`config.mk`:
```
export PLATFORM = asap7
export DESIGN_NAME = inst_encode_loader_flat
export DESIGN_NICKNAME = d
export VERILOG_FILES = /design/src/rtl/inst_pkg.sv /design/src/rtl/inst_encode_loader_if.sv /design/src/rtl/inst_pack.sv /design/src/rtl/inst_encode_loader.sv /design/src/flat_wrapper.sv
export SDC_FILE = /design/constraint.sdc
export NUM_CORES = 1
export LEC_CHECK = 0
export BUFFER_PORTS_ARGS = -buffer_cell BUFx3_ASAP7_75t_R
export CAP_MARGIN = 0
export CORE_MARGIN = 1.2
export CORE_UTILIZATION = 35
export CORNER = BC
export DETAILED_ROUTE_END_ITERATION = 12
export GPL_ROUTABILITY_DRIVEN = 0
export SKIP_LAST_GASP = 1
export SYNTH_ARGS = -nofsm -noshare
export SYNTH_HDL_FRONTEND = slang
export SYNTH_SLANG_ARGS = --single-unit
```
`constraint.sdc`:
```
# times in ps, capacitances in fF
create_clock -name clk -period 270 [get_ports clk]
set_clock_uncertainty 10 [all_clocks]
set_input_delay 67.5 -clock clk [delete_from_list [all_inputs] [get_ports clk]]
set_output_delay 67.5 -clock clk [all_outputs]
set_load 0.5 [all_outputs]
```
`src/rtl/inst_pkg.sv`:
```
// Shared instruction-format definitions for the encode loader and the decoder.
// Field positions are MSB indices of each field within the 26-bit word.
package inst_pkg;
    localparam int INST_W  = 26;
    localparam int OPC_MSB = 25;
    localparam int RD_MSB  = 19;
    localparam int RN_MSB  = 14;
    localparam int RM_MSB  = 9;
    localparam int IMM_W   = 20;

    typedef enum logic [1:0] {
        FMT_R   = 2'd0,
        FMT_I10 = 2'd1,
        FMT_I15 = 2'd2,
        FMT_I20 = 2'd3
    } fmt_e;

    typedef enum logic [1:0] {
        ST_IDLE   = 2'd0,
        ST_ACCEPT = 2'd1,
        ST_WRITE  = 2'd2,
        ST_DONE   = 2'd3
    } state_e;
endpackage

```
`src/rtl/inst_encode_loader_if.sv`:
```
// Field-bundle input handshake plus instruction-memory write port of the loader.
interface inst_encode_loader_if #(
    parameter int ADDR_W = 16
);
    import inst_pkg::*;

    logic                 in_valid;
    logic                 in_ready;
    fmt_e                 fmt;
    logic [5:0]           opcode;
    logic [4:0]           rd;
    logic [4:0]           rn;
    logic [4:0]           rm;
    logic [IMM_W-1:0]     imm;
    logic                 mem_we;
    logic [ADDR_W-1:0]    mem_addr;
    logic [INST_W-1:0]    mem_wdata;
    logic                 mem_ack;

    modport slave (
        input  in_valid, fmt, opcode, rd, rn, rm, imm, mem_ack,
        output in_ready, mem_we, mem_addr, mem_wdata
    );

    modport master (
        output in_valid, fmt, opcode, rd, rn, rm, imm, mem_ack,
        input  in_ready, mem_we, mem_addr, mem_wdata
    );
endinterface

```
`src/rtl/inst_pack.sv`:
```
// Combinational packer: instruction fields + format -> 26-bit word, with an
// overflow flag when the immediate does not fit its field (value is truncated).
module inst_pack
    import inst_pkg::*;
(
    input  fmt_e              fmt_i,
    input  logic [5:0]        opcode_i,
    input  logic [4:0]        rd_i,
    input  logic [4:0]        rn_i,
    input  logic [4:0]        rm_i,
    input  logic [IMM_W-1:0]  imm_i,
    output logic [INST_W-1:0] word_o,
    output logic              imm_ovf_o
);
    always_comb begin
        word_o                 = '0;
        imm_ovf_o              = 1'b0;
        word_o[OPC_MSB -: 6]   = opcode_i;
        case (fmt_i)
            FMT_R: begin
                word_o[RD_MSB -: 5] = rd_i;
                word_o[RN_MSB -: 5] = rn_i;
                word_o[RM_MSB -: 5] = rm_i;
            end
            FMT_I10: begin
                word_o[RD_MSB -: 5]  = rd_i;
                word_o[RN_MSB -: 5]  = rn_i;
                word_o[RM_MSB:0]     = imm_i[9:0];
                imm_ovf_o            = |imm_i[19:10];
            end
            FMT_I15: begin
                word_o[RD_MSB -: 5]  = rd_i;
                word_o[RN_MSB:0]     = imm_i[14:0];
                imm_ovf_o            = |imm_i[19:15];
            end
            FMT_I20: begin
                word_o[RD_MSB:0]     = imm_i;
            end
            default: ;
        endcase
    end
endmodule

```
`src/rtl/inst_encode_loader.sv`:
```
// Program loader: accepts field bundles, encodes them and writes the words to
// instruction memory at consecutive PC addresses, with count and sticky errors.
module inst_encode_loader
    import inst_pkg::*;
#(
    parameter int ADDR_W    = 16,
    parameter int CNT_W     = 8,
    parameter int ADDR_STEP = 4
) (
    input  logic                 clk,
    input  logic                 rst,
    input  logic                 start,
    input  logic [ADDR_W-1:0]    base_addr,
    input  logic [CNT_W-1:0]     num_inst,
    inst_encode_loader_if.slave  bus,
    output logic                 busy,
    output logic                 done,
    output logic                 err_imm,
    output logic                 err_wrap,
    output logic [CNT_W-1:0]     written
);
    // Last address from which another step would wrap past the top of memory.
    localparam logic [ADDR_W-1:0] ADDR_LAST = {ADDR_W{1'b1}} - ADDR_W'(ADDR_STEP - 1);

    state_e              state_q, state_d;
    logic [ADDR_W-1:0]   addr_q, addr_d;
    logic [CNT_W-1:0]    remain_q, remain_d;
    logic [CNT_W-1:0]    written_q, written_d;
    logic [INST_W-1:0]   word_q, word_d;
    logic                err_imm_q, err_imm_d;
    logic                err_wrap_q, err_wrap_d;
    logic [INST_W-1:0]   pack_word;
    logic                pack_ovf;

    inst_pack u_pack (
        .fmt_i     (bus.fmt),
        .opcode_i  (bus.opcode),
        .rd_i      (bus.rd),
        .rn_i      (bus.rn),
        .rm_i      (bus.rm),
        .imm_i     (bus.imm),
        .word_o    (pack_word),
        .imm_ovf_o (pack_ovf)
    );

    always_ff @(posedge clk or negedge rst) begin
        if (!rst) begin
            state_q    <= ST_IDLE;
            addr_q     <= '0;
            remain_q   <= '0;
            written_q  <= '0;
            word_q     <= '0;
            err_imm_q  <= 1'b0;
            err_wrap_q <= 1'b0;
        end else begin
            state_q    <= state_d;
            addr_q     <= addr_d;
            remain_q   <= remain_d;
            written_q  <= written_d;
            word_q     <= word_d;
            err_imm_q  <= err_imm_d;
            err_wrap_q <= err_wrap_d;
        end
    end

    always_comb begin
        state_d    = state_q;
        addr_d     = addr_q;
        remain_d   = remain_q;
        written_d  = written_q;
        word_d     = word_q;
        err_imm_d  = err_imm_q;
        err_wrap_d = err_wrap_q;
        case (state_q)
            ST_IDLE: begin
                if (start) begin
                    addr_d     = base_addr;
                    remain_d   = num_inst;
                    written_d  = '0;
                    err_imm_d  = 1'b0;
                    err_wrap_d = 1'b0;
                    state_d    = (num_inst == '0) ? ST_DONE : ST_ACCEPT;
                end
            end
            ST_ACCEPT: begin
                if (bus.in_valid) begin
                    word_d  = pack_word;
                    state_d = ST_WRITE;
                    if (pack_ovf) err_imm_d = 1'b1;
                end
            end
            ST_WRITE: begin
                if (bus.mem_ack) begin
                    written_d = written_q + CNT_W'(1);
                    remain_d  = remain_q - CNT_W'(1);
                    if (remain_q == CNT_W'(1)) begin
                        state_d = ST_DONE;
                    end else if (addr_q == ADDR_LAST) begin
                        err_wrap_d = 1'b1;
                        state_d    = ST_DONE;
                    end else begin
                        addr_d  = addr_q + ADDR_W'(ADDR_STEP);
                        state_d = ST_ACCEPT;
                    end
                end
            end
            ST_DONE: state_d = ST_IDLE;
            default: state_d = ST_IDLE;
        endcase
    end

    assign bus.in_ready  = (state_q == ST_ACCEPT);
    assign bus.mem_we    = (state_q == ST_WRITE);
    assign bus.mem_addr  = addr_q;
    assign bus.mem_wdata = word_q;
    assign busy          = (state_q != ST_IDLE);
    assign done          = (state_q == ST_DONE);
    assign err_imm       = err_imm_q;
    assign err_wrap      = err_wrap_q;
    assign written       = written_q;
endmodule

```
`src/flat_wrapper.sv`:
```
// flat-port wrapper written by rule: the top's interface ports become plain ports
module inst_encode_loader_flat import inst_pkg::*;
#(
    parameter int ADDR_W    = 16,
    parameter int CNT_W     = 8,
    parameter int ADDR_STEP = 4
)
  (clk, rst, start, base_addr, num_inst, busy, done, err_imm, err_wrap, written, bus_in_valid, bus_fmt, bus_opcode, bus_rd, bus_rn, bus_rm, bus_imm, bus_mem_ack, bus_in_ready, bus_mem_we, bus_mem_addr, bus_mem_wdata);
  inst_encode_loader_if #(.ADDR_W(ADDR_W)) bus_i ();
  input  logic clk;
  input  logic rst;
  input  logic start;
  input  logic [ADDR_W-1:0] base_addr;
  input  logic [CNT_W-1:0] num_inst;
  output logic busy;
  output logic done;
  output logic err_imm;
  output logic err_wrap;
  output logic [CNT_W-1:0] written;
  input wire logic [$bits(bus_i.in_valid)-1:0] bus_in_valid;
  input wire logic [$bits(bus_i.fmt)-1:0] bus_fmt;
  input wire logic [$bits(bus_i.opcode)-1:0] bus_opcode;
  input wire logic [$bits(bus_i.rd)-1:0] bus_rd;
  input wire logic [$bits(bus_i.rn)-1:0] bus_rn;
  input wire logic [$bits(bus_i.rm)-1:0] bus_rm;
  input wire logic [$bits(bus_i.imm)-1:0] bus_imm;
  input wire logic [$bits(bus_i.mem_ack)-1:0] bus_mem_ack;
  output wire logic [$bits(bus_i.in_ready)-1:0] bus_in_ready;
  output wire logic [$bits(bus_i.mem_we)-1:0] bus_mem_we;
  output wire logic [$bits(bus_i.mem_addr)-1:0] bus_mem_addr;
  output wire logic [$bits(bus_i.mem_wdata)-1:0] bus_mem_wdata;
  assign bus_i.in_valid = bus_in_valid;
  assign bus_i.fmt = bus_fmt;
  assign bus_i.opcode = bus_opcode;
  assign bus_i.rd = bus_rd;
  assign bus_i.rn = bus_rn;
  assign bus_i.rm = bus_rm;
  assign bus_i.imm = bus_imm;
  assign bus_i.mem_ack = bus_mem_ack;
  assign bus_in_ready = bus_i.in_ready;
  assign bus_mem_we = bus_i.mem_we;
  assign bus_mem_addr = bus_i.mem_addr;
  assign bus_mem_wdata = bus_i.mem_wdata;
  inst_encode_loader #(.ADDR_W(ADDR_W), .CNT_W(CNT_W), .ADDR_STEP(ADDR_STEP)) u_core (.clk(clk), .rst(rst), .start(start), .base_addr(base_addr), .num_inst(num_inst), .bus(bus_i), .busy(busy), .done(done), .err_imm(err_imm), .err_wrap(err_wrap), .written(written));
endmodule
```
==> results of run 1 <==
[placed cells by master (no fill, tap or decap), drive strengths merged]
master	count
AO221	4
NOR2	8
AND4	4
AO32	7
AND3	26
NAND3	1
OR2	13
AO22	1
NAND2	14
OR4	10
INV	73
AOI22	2
BUF	152
XNOR2	1
OA21	14
TIEHI	62
XOR2	1
OA31	1
OR3	15
OA22	3
AND5	1
DFFASRHQN	62
OAI21	3
OA211	12
OR5	3
AOI211	4
AND2	15
OAI22	10
NOR3	1
AOI21	18
AO21	48
[cell usage after synthesis, drive strengths merged, types with 4 or more instances]
cell type / count
AND2: 15
AND3: 26
AND4: 4
AO21: 48
AO221: 4
AO32: 7
AOI21: 18
AOI211: 4
BUF: 18
DFFASRHQN: 62
INV: 73
NAND2: 14
NOR2: 8
OA21: 14
OA211: 12
OAI22: 10
OR2: 13
OR3: 15
OR4: 10
[through the flow]
| step | utilization, % | setup WS (ps) | cells | power (mW) | hold slack (ps) |
|---|---|---|---|---|---|
| 6_report | 47.4 | 19.9 | 679 | 1.98 | 17.7 |
| 3_3_place_gp | 46.2 | 35.1 | 662 | 1.72 | 29.3 |
| 5_1_grt | 47.4 | 13.3 | 679 | 2.07 | 14.3 |
| 2_1_floorplan | - | 60.8 | 455 | 1.40 | 28.0 |
| 4_1_cts | 47.4 | 20.2 | 679 | 2.00 | 15.7 |
| 3_5_place_dp | 46.2 | 33.6 | 662 | 1.72 | 29.3 |
[state kept, by name, summed over array words and instances, names as in the netlist]
| signal | count |
|---|---|
| u_core.state_q | 2 |
| u_core.bus.mem_addr | 16 |
| u_core.err_wrap | 1 |
| u_core.written | 8 |
| u_core.remain_q | 8 |
| u_core.err_imm | 1 |
| u_core.bus.mem_wdata | 26 |
[report_power, final]
group          internal, mW  switching (mW)
sequential            0.558           0.129
clock                 0.147           0.119
combinational         0.537           0.487
[layout make-up]
type,instances,area share (%)
sequential,62,33.1
inverter,73,4.54
tap,90,3.70
timing repair buffer,136,16.8
clock buffer,16,2.45
tie,62,3.82
multi-input combinational,240,35.6
[routing by layer]
metal / wire (µm) / vias up / GRT usage (%)
M7: 0 / - / 0
M6: 0 / 0 / 0
M5: 66 / 0 / 3.36
M4: 170 / 72 / 4.37
M3: 582 / 263 / 13.6
M2: 503 / 2393 / 16.5
M1: - / 1673 / -
[worst max-delay path: stages (launching register included)]
cell and delay [ps]:
DFFASRHQNx1 43, BUFx3 22, NAND2x2 11, INVx2 23, BUFx3 21
[cells by family after synthesis]
logic type | count (synthesis) | share of synthesized area [%]
compound gates | 127 | 26.3
xor+xnor | 2 | 0.624
buf+inv | 91 | 9.20
flops | 62 | 43.7
other cells | 1 | 0.0814
simple gates | 111 | 20.1
[path summary, 6_finish.rpt]
| check | startpoint | to | slack, ps | cells after the start |
|---|---|---|---|---|
| setup / recovery | u_core.state_q[0] | bus_mem_we | 20 | 4 |
| hold / removal | bus_mem_ack | u_core.state_q[1] | 18 | 2 |
| setup reg to reg | u_core.state_q[1] | u_core.bus.mem_addr[15] | 40 | 6 |
| hold reg to reg | u_core.bus.mem_wdata[13] | u_core.bus.mem_wdata[13] | 30 | 1 |
| max in group asynchronous | rst | u_core.bus.mem_wdata[5] | 181 | 1 |
| min in group asynchronous | rst | u_core.bus.mem_addr[11] | 34 | 1 |
==> results.py, run 1 <==
metrics = {
    "placement": {
        "place.port_buffers": 127,
        "place_area_um2": 69.1,
        "dpl.hpwl_um": 1020,
    },
    "global_routing": {
        "first_global_vias": 4278,
        "grtUsageTotal_pct": 7.62,
        "grt_pass1_wl_um": 2080,
        "gr-total-overflow": 0,
        "grt_max_degree": 63,
    },
    "drt": {
        "drt_iter0_markers": 121,
        "ant_nets": 0,
        "drt-vias-per-instance": 6.48,
        "firstDrtPassIters": 4,
        "vias": 4401,
        "wl_per_cell_um": 1.95,
        "remaining_drc_errors": 0,
        "routed_wl_um": 1320,
    },
    "cts": {
        "cts_buffer_depth": 2,
        "postCtsSetupBuffers": 1,
        "clk_latency_ps": 46,
        "clock_sinks": 62,
        "cts_hold_buf": 0,
        "cts.repair.resized": 0,
        "root_buffer": "BUFx4",
        "clkTransAtPathRegs_ps": 15,
        "numCtsBuffers": 9,
        "tritoncts": "built",
        "htree_levels": 3,
    },
    "logic_synthesis": {
        "synth-seq-cells": 62,
        "synth_area_leader_cell": "DFFASRHQNx1",
        "postSynthCellCount": 394,
        "yosysWarnings": 1,
        "synth_top_area_share_pct": 43.7,
        "syn-mean-instance-area_um2": 0.136,
        "synth_area_um2": 53.7,
        "yosys-top-cells-area": "DFFASRHQNx1 44%, AO21x1 7.8%, INVx1 5.8%",
        "synth-async-reset-ratio_pct": 100,
        "ys.flop_type": "DFFASRHQNx1",
        "ys_types": 40,
        "ys_seq_area_share_pct": 43.7,
    },
    "sta": {
        "timing.final.crit_share_pct": 92.6,
        "fin_tns_setup_ps": 0,
        "relSlewSlack_pct": 52.4,
        "worst_pin_slew_ps": 152,
        "setup_viol": 0,
        "hold_viol_final": 0,
        "fin_crit_ps": 250,
        "slew_viol_final": 0,
        "fmax_ghz": 4.00,
        "rsz0062_at_grt": "false",
    },
    "cells_and_area": {
        "final_cell_area_um2": 70.9,
        "diodes": 0,
        "final-seq-area_um2": 23.5,
        "drive_gt1_share_pct": 37.5,
        "fillers": 818,
        "final_nets": 656,
        "multi_input_area_um2": 25.3,
        "area_growth_pct": 32.0,
    },
    "status": {
        "outcome": "completed",
    },
    "floorplanning": {
        "initial_core_util_pct": 35.9,
        "dieArea_um2": 219,
        "io_pins": 128,
        "die_x_um": 14.8,
        "core_area_um2": 150,
        "die_y_um": 14.8,
        "rows": 45,
    },
    "setup_path": {
        "criticalPathCategory": "reg2out",
        "cp-end-kind": "output port",
        "path_max_fanout": 17,
        "worstPathRequired_ps": 193,
        "worstPathArrival_ps": 173,
        "cp-start-kind": "flip-flop",
    },
    "power_and_ir_drop": {
        "vdd_drop_max_v": 0.00496,
        "p_leak_nw": 35.6,
        "power_density_nw_per_um2": 27900,
    },
    "flow_run": {
        "maxCapViolations": 0,
    },
    "min_path": {
        "hp-class": "in2reg",
    },
}
No activity file was read; power rests on OpenSTA's default activity.
==> run 2: changes to the inputs <==
--- a/config.mk
+++ b/config.mk
@@ -12,6 +12,7 @@
 export CORNER = BC
 export DETAILED_ROUTE_END_ITERATION = 12
 export GPL_ROUTABILITY_DRIVEN = 0
+export PLACE_DENSITY = 0.69
 export SKIP_LAST_GASP = 1
 export SYNTH_ARGS = -nofsm -noshare
 export SYNTH_HDL_FRONTEND = slang
==> results.py, run 2 (synthesized netlist as in run 1, its figures left out) <==
metrics = {
    "status": {
        "outcome": "completed",
    },
    "cells_and_area": {
        "final-seq-area_um2": 23.5,
        "area_growth_pct": 32.7,
        "drive_gt1_share_pct": 37.5,
        "multi_input_area_um2": 25.3,
        "layout_common_cells": "136 x BUFx3, 71 x INVx1, 62 x DFFASRHQNx1, 62 x TIEHIx1, 48 x AO21x1",
        "fillers": 774,
        "diodes": 0,
        "layout_commonest_cell": "BUFx3",
        "final_nets": 656,
        "largest_reg_flops": 26,
    },
    "drt": {
        "vias": 4355,
        "remaining_drc_errors": 0,
        "dr_wl_m4_um": 168,
        "ant_nets": 0,
        "wl_m2_um": 474,
        "drt-vias-per-instance": 6.41,
        "wl_m3_um": 570,
        "drt_iter0_markers": 156,
        "wl_per_cell_um": 1.89,
        "routed_wl_um": 1280,
        "firstDrtPassIters": 4,
    },
    "sta": {
        "hold_viol_final": 0,
        "fmax_ghz": 3.91,
        "fin_crit_ps": 256,
        "worst_pin_slew_ps": 154,
        "setup_viol": 0,
        "timing.final.crit_share_pct": 94.6,
        "fin_tns_setup_ps": 0,
        "relSlewSlack_pct": 51.9,
        "rsz0062_at_grt": "false",
        "hold_slack_ps": 18.9,
        "slew_viol_final": 0,
    },
    "min_path": {
        "hp-class": "in2reg",
        "whs_path_depth": 2,
    },
    "power_and_ir_drop": {
        "pwr-share-seq_pct": 34.1,
        "power_switching_share_pct": 36.5,
        "vdd_drop_max_v": 0.00507,
        "clkPwrFrac_pct": 15.7,
        "combPwrFrac_pct": 50.2,
        "internal_power_mw": 1.29,
        "p_sw_mw": 0.741,
        "p_leak_nw": 36.0,
        "power_density_nw_per_um2": 28400,
    },
    "setup_path": {
        "timing.rr.end": "u_core.bus.mem_addr[15]",
        "cp-start-kind": "flip-flop",
        "r2r-start": "u_core.state_q[0]",
        "worstPathRequired_ps": 193,
        "endpoint": "bus_mem_we",
        "criticalPathCategory": "reg2out",
        "worstPathArrival_ps": 178,
        "cp-end-kind": "output port",
        "cp-startpoint": "u_core.state_q[1]",
        "reg2reg_slack_ps": 38,
        "path_max_fanout": 17,
        "reg2reg_depth": 6,
    },
    "floorplanning": {
        "io_pins": 128,
        "core_area_um2": 150,
        "rows": 45,
        "dieArea_um2": 219,
        "die_y_um": 14.8,
        "initial_core_util_pct": 35.9,
        "die_x_um": 14.8,
    },
    "global_routing": {
        "gr-total-overflow": 0,
        "first_global_vias": 4203,
        "grt_max_degree": 63,
        "grtUsageTotal_pct": 7.38,
        "grt_pass1_wl_um": 2040,
    },
    "cts": {
        "htree_levels": 3,
        "clkTransAtPathRegs_ps": 15,
        "cts_hold_buf": 0,
        "cts_buffer_depth": 2,
        "tritoncts": "built",
        "root_buffer": "BUFx4",
        "numCtsBuffers": 9,
        "clock_sinks": 62,
        "clk_latency_ps": 46,
    },
    "placement": {
        "place.port_buffers": 127,
        "dpl.hpwl_um": 1010,
    },
    "flow_run": {
        "maxCapViolations": 0,
    },
}
==> run 2: area by class of cell <==
cell class,instances,share of cell area (%)
Clock buffer,15,2.86
Clock inverter,1,0.102
Inverter,73,4.54
Multi-Input combinational cell,240,35.4
Sequential cell,62,32.9
Tap cell,90,3.68
Tie cell,62,3.80
Timing Repair Buffer,136,16.7
==> run 2: repair_timing <==
item | in CTS | in global routing
setup endpoints to repair | 1 | 1
gates resized for setup | 0 | 1
setup buffers | 1 | 0
cloned | 0 | 0
==> run 2: how the worst min path moves through the flow <==
stage / slack [ps] / to / from
after floorplan: 28 / u_core.bus.mem_wdata[10] / u_core.bus.mem_wdata[10]
after global placement: 30 / u_core.bus.mem_wdata[11] / u_core.bus.mem_wdata[11]
after detailed placement: 29 / u_core.bus.mem_wdata[11] / u_core.bus.mem_wdata[11]
after CTS: 16 / u_core.state_q[1] / bus_mem_ack
after global routing: 14 / u_core.state_q[1] / bus_mem_ack
final: 19 / u_core.state_q[1] / bus_mem_ack
==> run 2: per-stage QoR <==
step                      worst slack [ps]  std cells  util, %  area, µm²  power (mW)
after floorplan                       60.8        455        -       56.4        1.40
after global placement                33.7        662     46.2       69.1        1.71
after detailed placement              32.3        662     46.2       69.1        1.72
after CTS                             6.39        679     47.7       71.3        2.04
after global routing                  5.50        679     47.7       71.3        2.11
final                                 14.5        679     47.7       71.3        2.03
==> run 2: power by group through the flow <==
stage | clock network [mW] | logic (mW) | registers [mW]
finish | 0.318 | 1.02 | 0.692
global route | 0.334 | 1.07 | 0.704
CTS | 0.324 | 1.03 | 0.692
detailed placement | 0 | 1.01 | 0.706
global placement | 0 | 1.01 | 0.703
floorplan | 0 | 0.718 | 0.687
==> run 2: routing by layer <==
| layer | global-route usage (%) | share of wire (%) |
|---|---|---|
| M2 | 15.9 | 37 |
| M5 | 3.22 | 5.3 |
| M3 | 13.4 | 44 |
| M4 | 3.95 | 13 |
| M7 | 0 | 0 |
| M6 | 0 | 0 |
==> run 2: critical path, stage by stage (launching register included) <==
cell	delay (ps)
DFFASRHQNx1	44
BUFx3	20
INVx2	14
NAND2x2	15
INVx3	17
BUFx3	19
==> run 3: changes to the inputs <==
--- a/config.mk
+++ b/config.mk
@@ -8,11 +8,11 @@
 export BUFFER_PORTS_ARGS = -buffer_cell BUFx3_ASAP7_75t_R
 export CAP_MARGIN = 0
 export CORE_MARGIN = 1.2
-export CORE_UTILIZATION = 35
+export CORE_UTILIZATION = 53
 export CORNER = BC
 export DETAILED_ROUTE_END_ITERATION = 12
 export GPL_ROUTABILITY_DRIVEN = 0
-export PLACE_DENSITY = 0.69
+export PLACE_DENSITY = 0.92
 export SKIP_LAST_GASP = 1
 export SYNTH_ARGS = -nofsm -noshare
 export SYNTH_HDL_FRONTEND = slang
==> constraint.sdc (replaced) <==
# times in ps, capacitances in fF
create_clock -name clk -period 270 [get_ports clk]
set_clock_uncertainty 10 [all_clocks]
set_input_delay 67.5 -clock clk [delete_from_list [all_inputs] [get_ports clk]]
set_output_delay 67.5 -clock clk [all_outputs]
set_load 1 [all_outputs]
==> results.py, run 3 (synthesized netlist as in run 1, its figures left out) <==
metrics = {
    "cells_and_area": {
        "final_cell_area_um2": 70.1,
        "area_growth_pct": 30.5,
        "diodes": 0,
        "largest_reg_flops": 26,
        "final_nets": 657,
        "drive_gt1_share_pct": 37.6,
        "finish.utilization_pct": 72.2,
        "layout_common_cells": "137 x BUFx3, 71 x INVx1, 62 x DFFASRHQNx1, 62 x TIEHIx1, 48 x AO21x1",
        "layout_commonest_cell": "BUFx3",
    },
    "power_and_ir_drop": {
        "power_density_nw_per_um2": 28000,
        "vdd_drop_max_v": 0.0100,
        "power.total_mw": 1.97,
        "p_leak_nw": 35.2,
    },
    "drt": {
        "drt_iter0_markers": 134,
        "wl_m3_um": 584,
        "ant_nets": 0,
        "dr_wl_m4_um": 219,
        "firstDrtPassIters": 4,
        "remaining_drc_errors": 0,
        "vias": 4484,
        "drt-vias-per-instance": 6.77,
        "wl_m2_um": 392,
        "routed_wl_um": 1260,
        "wl_per_cell_um": 1.90,
    },
    "floorplanning": {
        "initial_core_util_pct": 55.3,
        "die_x_um": 12.5,
        "rows": 36,
        "io_pins": 128,
        "die_y_um": 12.5,
        "dieArea_um2": 155,
        "core_area_um2": 97.1,
    },
    "setup_path": {
        "r2r-start": "u_core.state_q[0]",
        "worstPathRequired_ps": 193,
        "reg2reg_depth": 6,
        "cp-start-kind": "flip-flop",
        "cp-startpoint": "u_core.state_q[0]",
        "reg2reg_slack_ps": 40,
        "criticalPathCategory": "reg2out",
        "cp-end-kind": "output port",
        "timing.rr.end": "u_core.bus.mem_addr[2]",
        "path_max_fanout": 17,
        "worstPathArrival_ps": 178,
    },
    "sta": {
        "slew_viol_final": 0,
        "fin_crit_ps": 255,
        "fin_tns_setup_ps": 0,
        "hold_slack_ps": 18.1,
        "timing.final.crit_share_pct": 94.5,
        "worst_pin_slew_ps": 165,
        "fmax_ghz": 3.92,
        "setup_viol": 0,
        "rsz0062_at_grt": "false",
        "hold_viol_final": 0,
        "relSlewSlack_pct": 48.5,
    },
    "cts": {
        "htree_levels": 3,
        "numCtsBuffers": 9,
        "cts_buffer_depth": 2,
        "clkTransAtPathRegs_ps": 23,
        "root_buffer": "BUFx2",
        "tritoncts": "built",
        "clk_latency_ps": 45,
        "clock_sinks": 62,
    },
    "global_routing": {
        "first_global_vias": 4342,
        "grtUsageTotal_pct": 9.99,
        "grt_pass1_wl_um": 2010,
        "gr-total-overflow": 0,
        "grt_max_degree": 63,
    },
    "placement": {
        "place_area_um2": 68.5,
        "place.port_buffers": 127,
        "dpl.hpwl_um": 989,
    },
    "status": {
        "outcome": "completed",
    },
    "min_path": {
        "hp-class": "in2reg",
        "min_to": "u_core.state_q[1]",
        "min_from": "bus_mem_ack",
        "whs_path_depth": 2,
    },
    "flow_run": {
        "maxCapViolations": 0,
    },
}
run 3: metal layers:
metal | global-route usage (%) | share of wire (%) | up-vias
M7 | 0 | 0 | -
M4 | 6.18 | 17 | 70
M6 | 0 | 0 | 0
M2 | 20.2 | 31 | 2337
M3 | 19.6 | 46 | 400
M5 | 3.28 | 4.9 | 0
M1 | - | - | 1677
run 3: how the worst max path moves through the flow:
stage | cells past startpoint | end
after detailed placement | 5 | u_core.bus.mem_addr[2]
after floorplan | 6 | u_core.bus.mem_addr[9]
after global placement | 6 | u_core.bus.mem_addr[2]
after global routing | 4 | bus_mem_we
after CTS | 4 | bus_mem_we
final | 4 | bus_mem_we
run 3: cell type report:
class / count / area, µm²
tie cells: 62 / 2.71
multi-input cells: 240 / 25.3
flip-flops and latches: 62 / 23.5
repair buffers: 137 / 12.0
well taps: 72 / 2.10
inverters: 73 / 3.22
clock inverters: 3 / 0.219
clock buffers: 13 / 1.15
fillers: 490 / 27.0
run 3: worst max-delay path, cell delays in order, from the launching register on:
cell and delay [ps]:
DFFASRHQNx1 49, BUFx3 25, NAND2x2 12, INVx2 22, BUFx3 22
run 3: what timing repair did:
action,in CTS,in global routing
hold buffers,0,0
cloned,0,0
resized for setup,0,0
endpoints found under the setup margin,1,1
hold endpoints to repair,0,0
setup buffers,1,2
run 3: metrics by stage:
step / setup slack [ps] / cells
after floorplan: 60.8 / 455
after global placement: 34.4 / 643
after detailed placement: 31.3 / 643
after CTS: 1.74 / 660
after global routing: 7.05 / 662
final: 15.0 / 662
run 3: where the power goes:
group          internal, mW  total [mW]  switching, mW
sequential            0.556       0.695          0.139
combinational         0.541        1.05          0.512
clock                0.0924       0.219          0.126
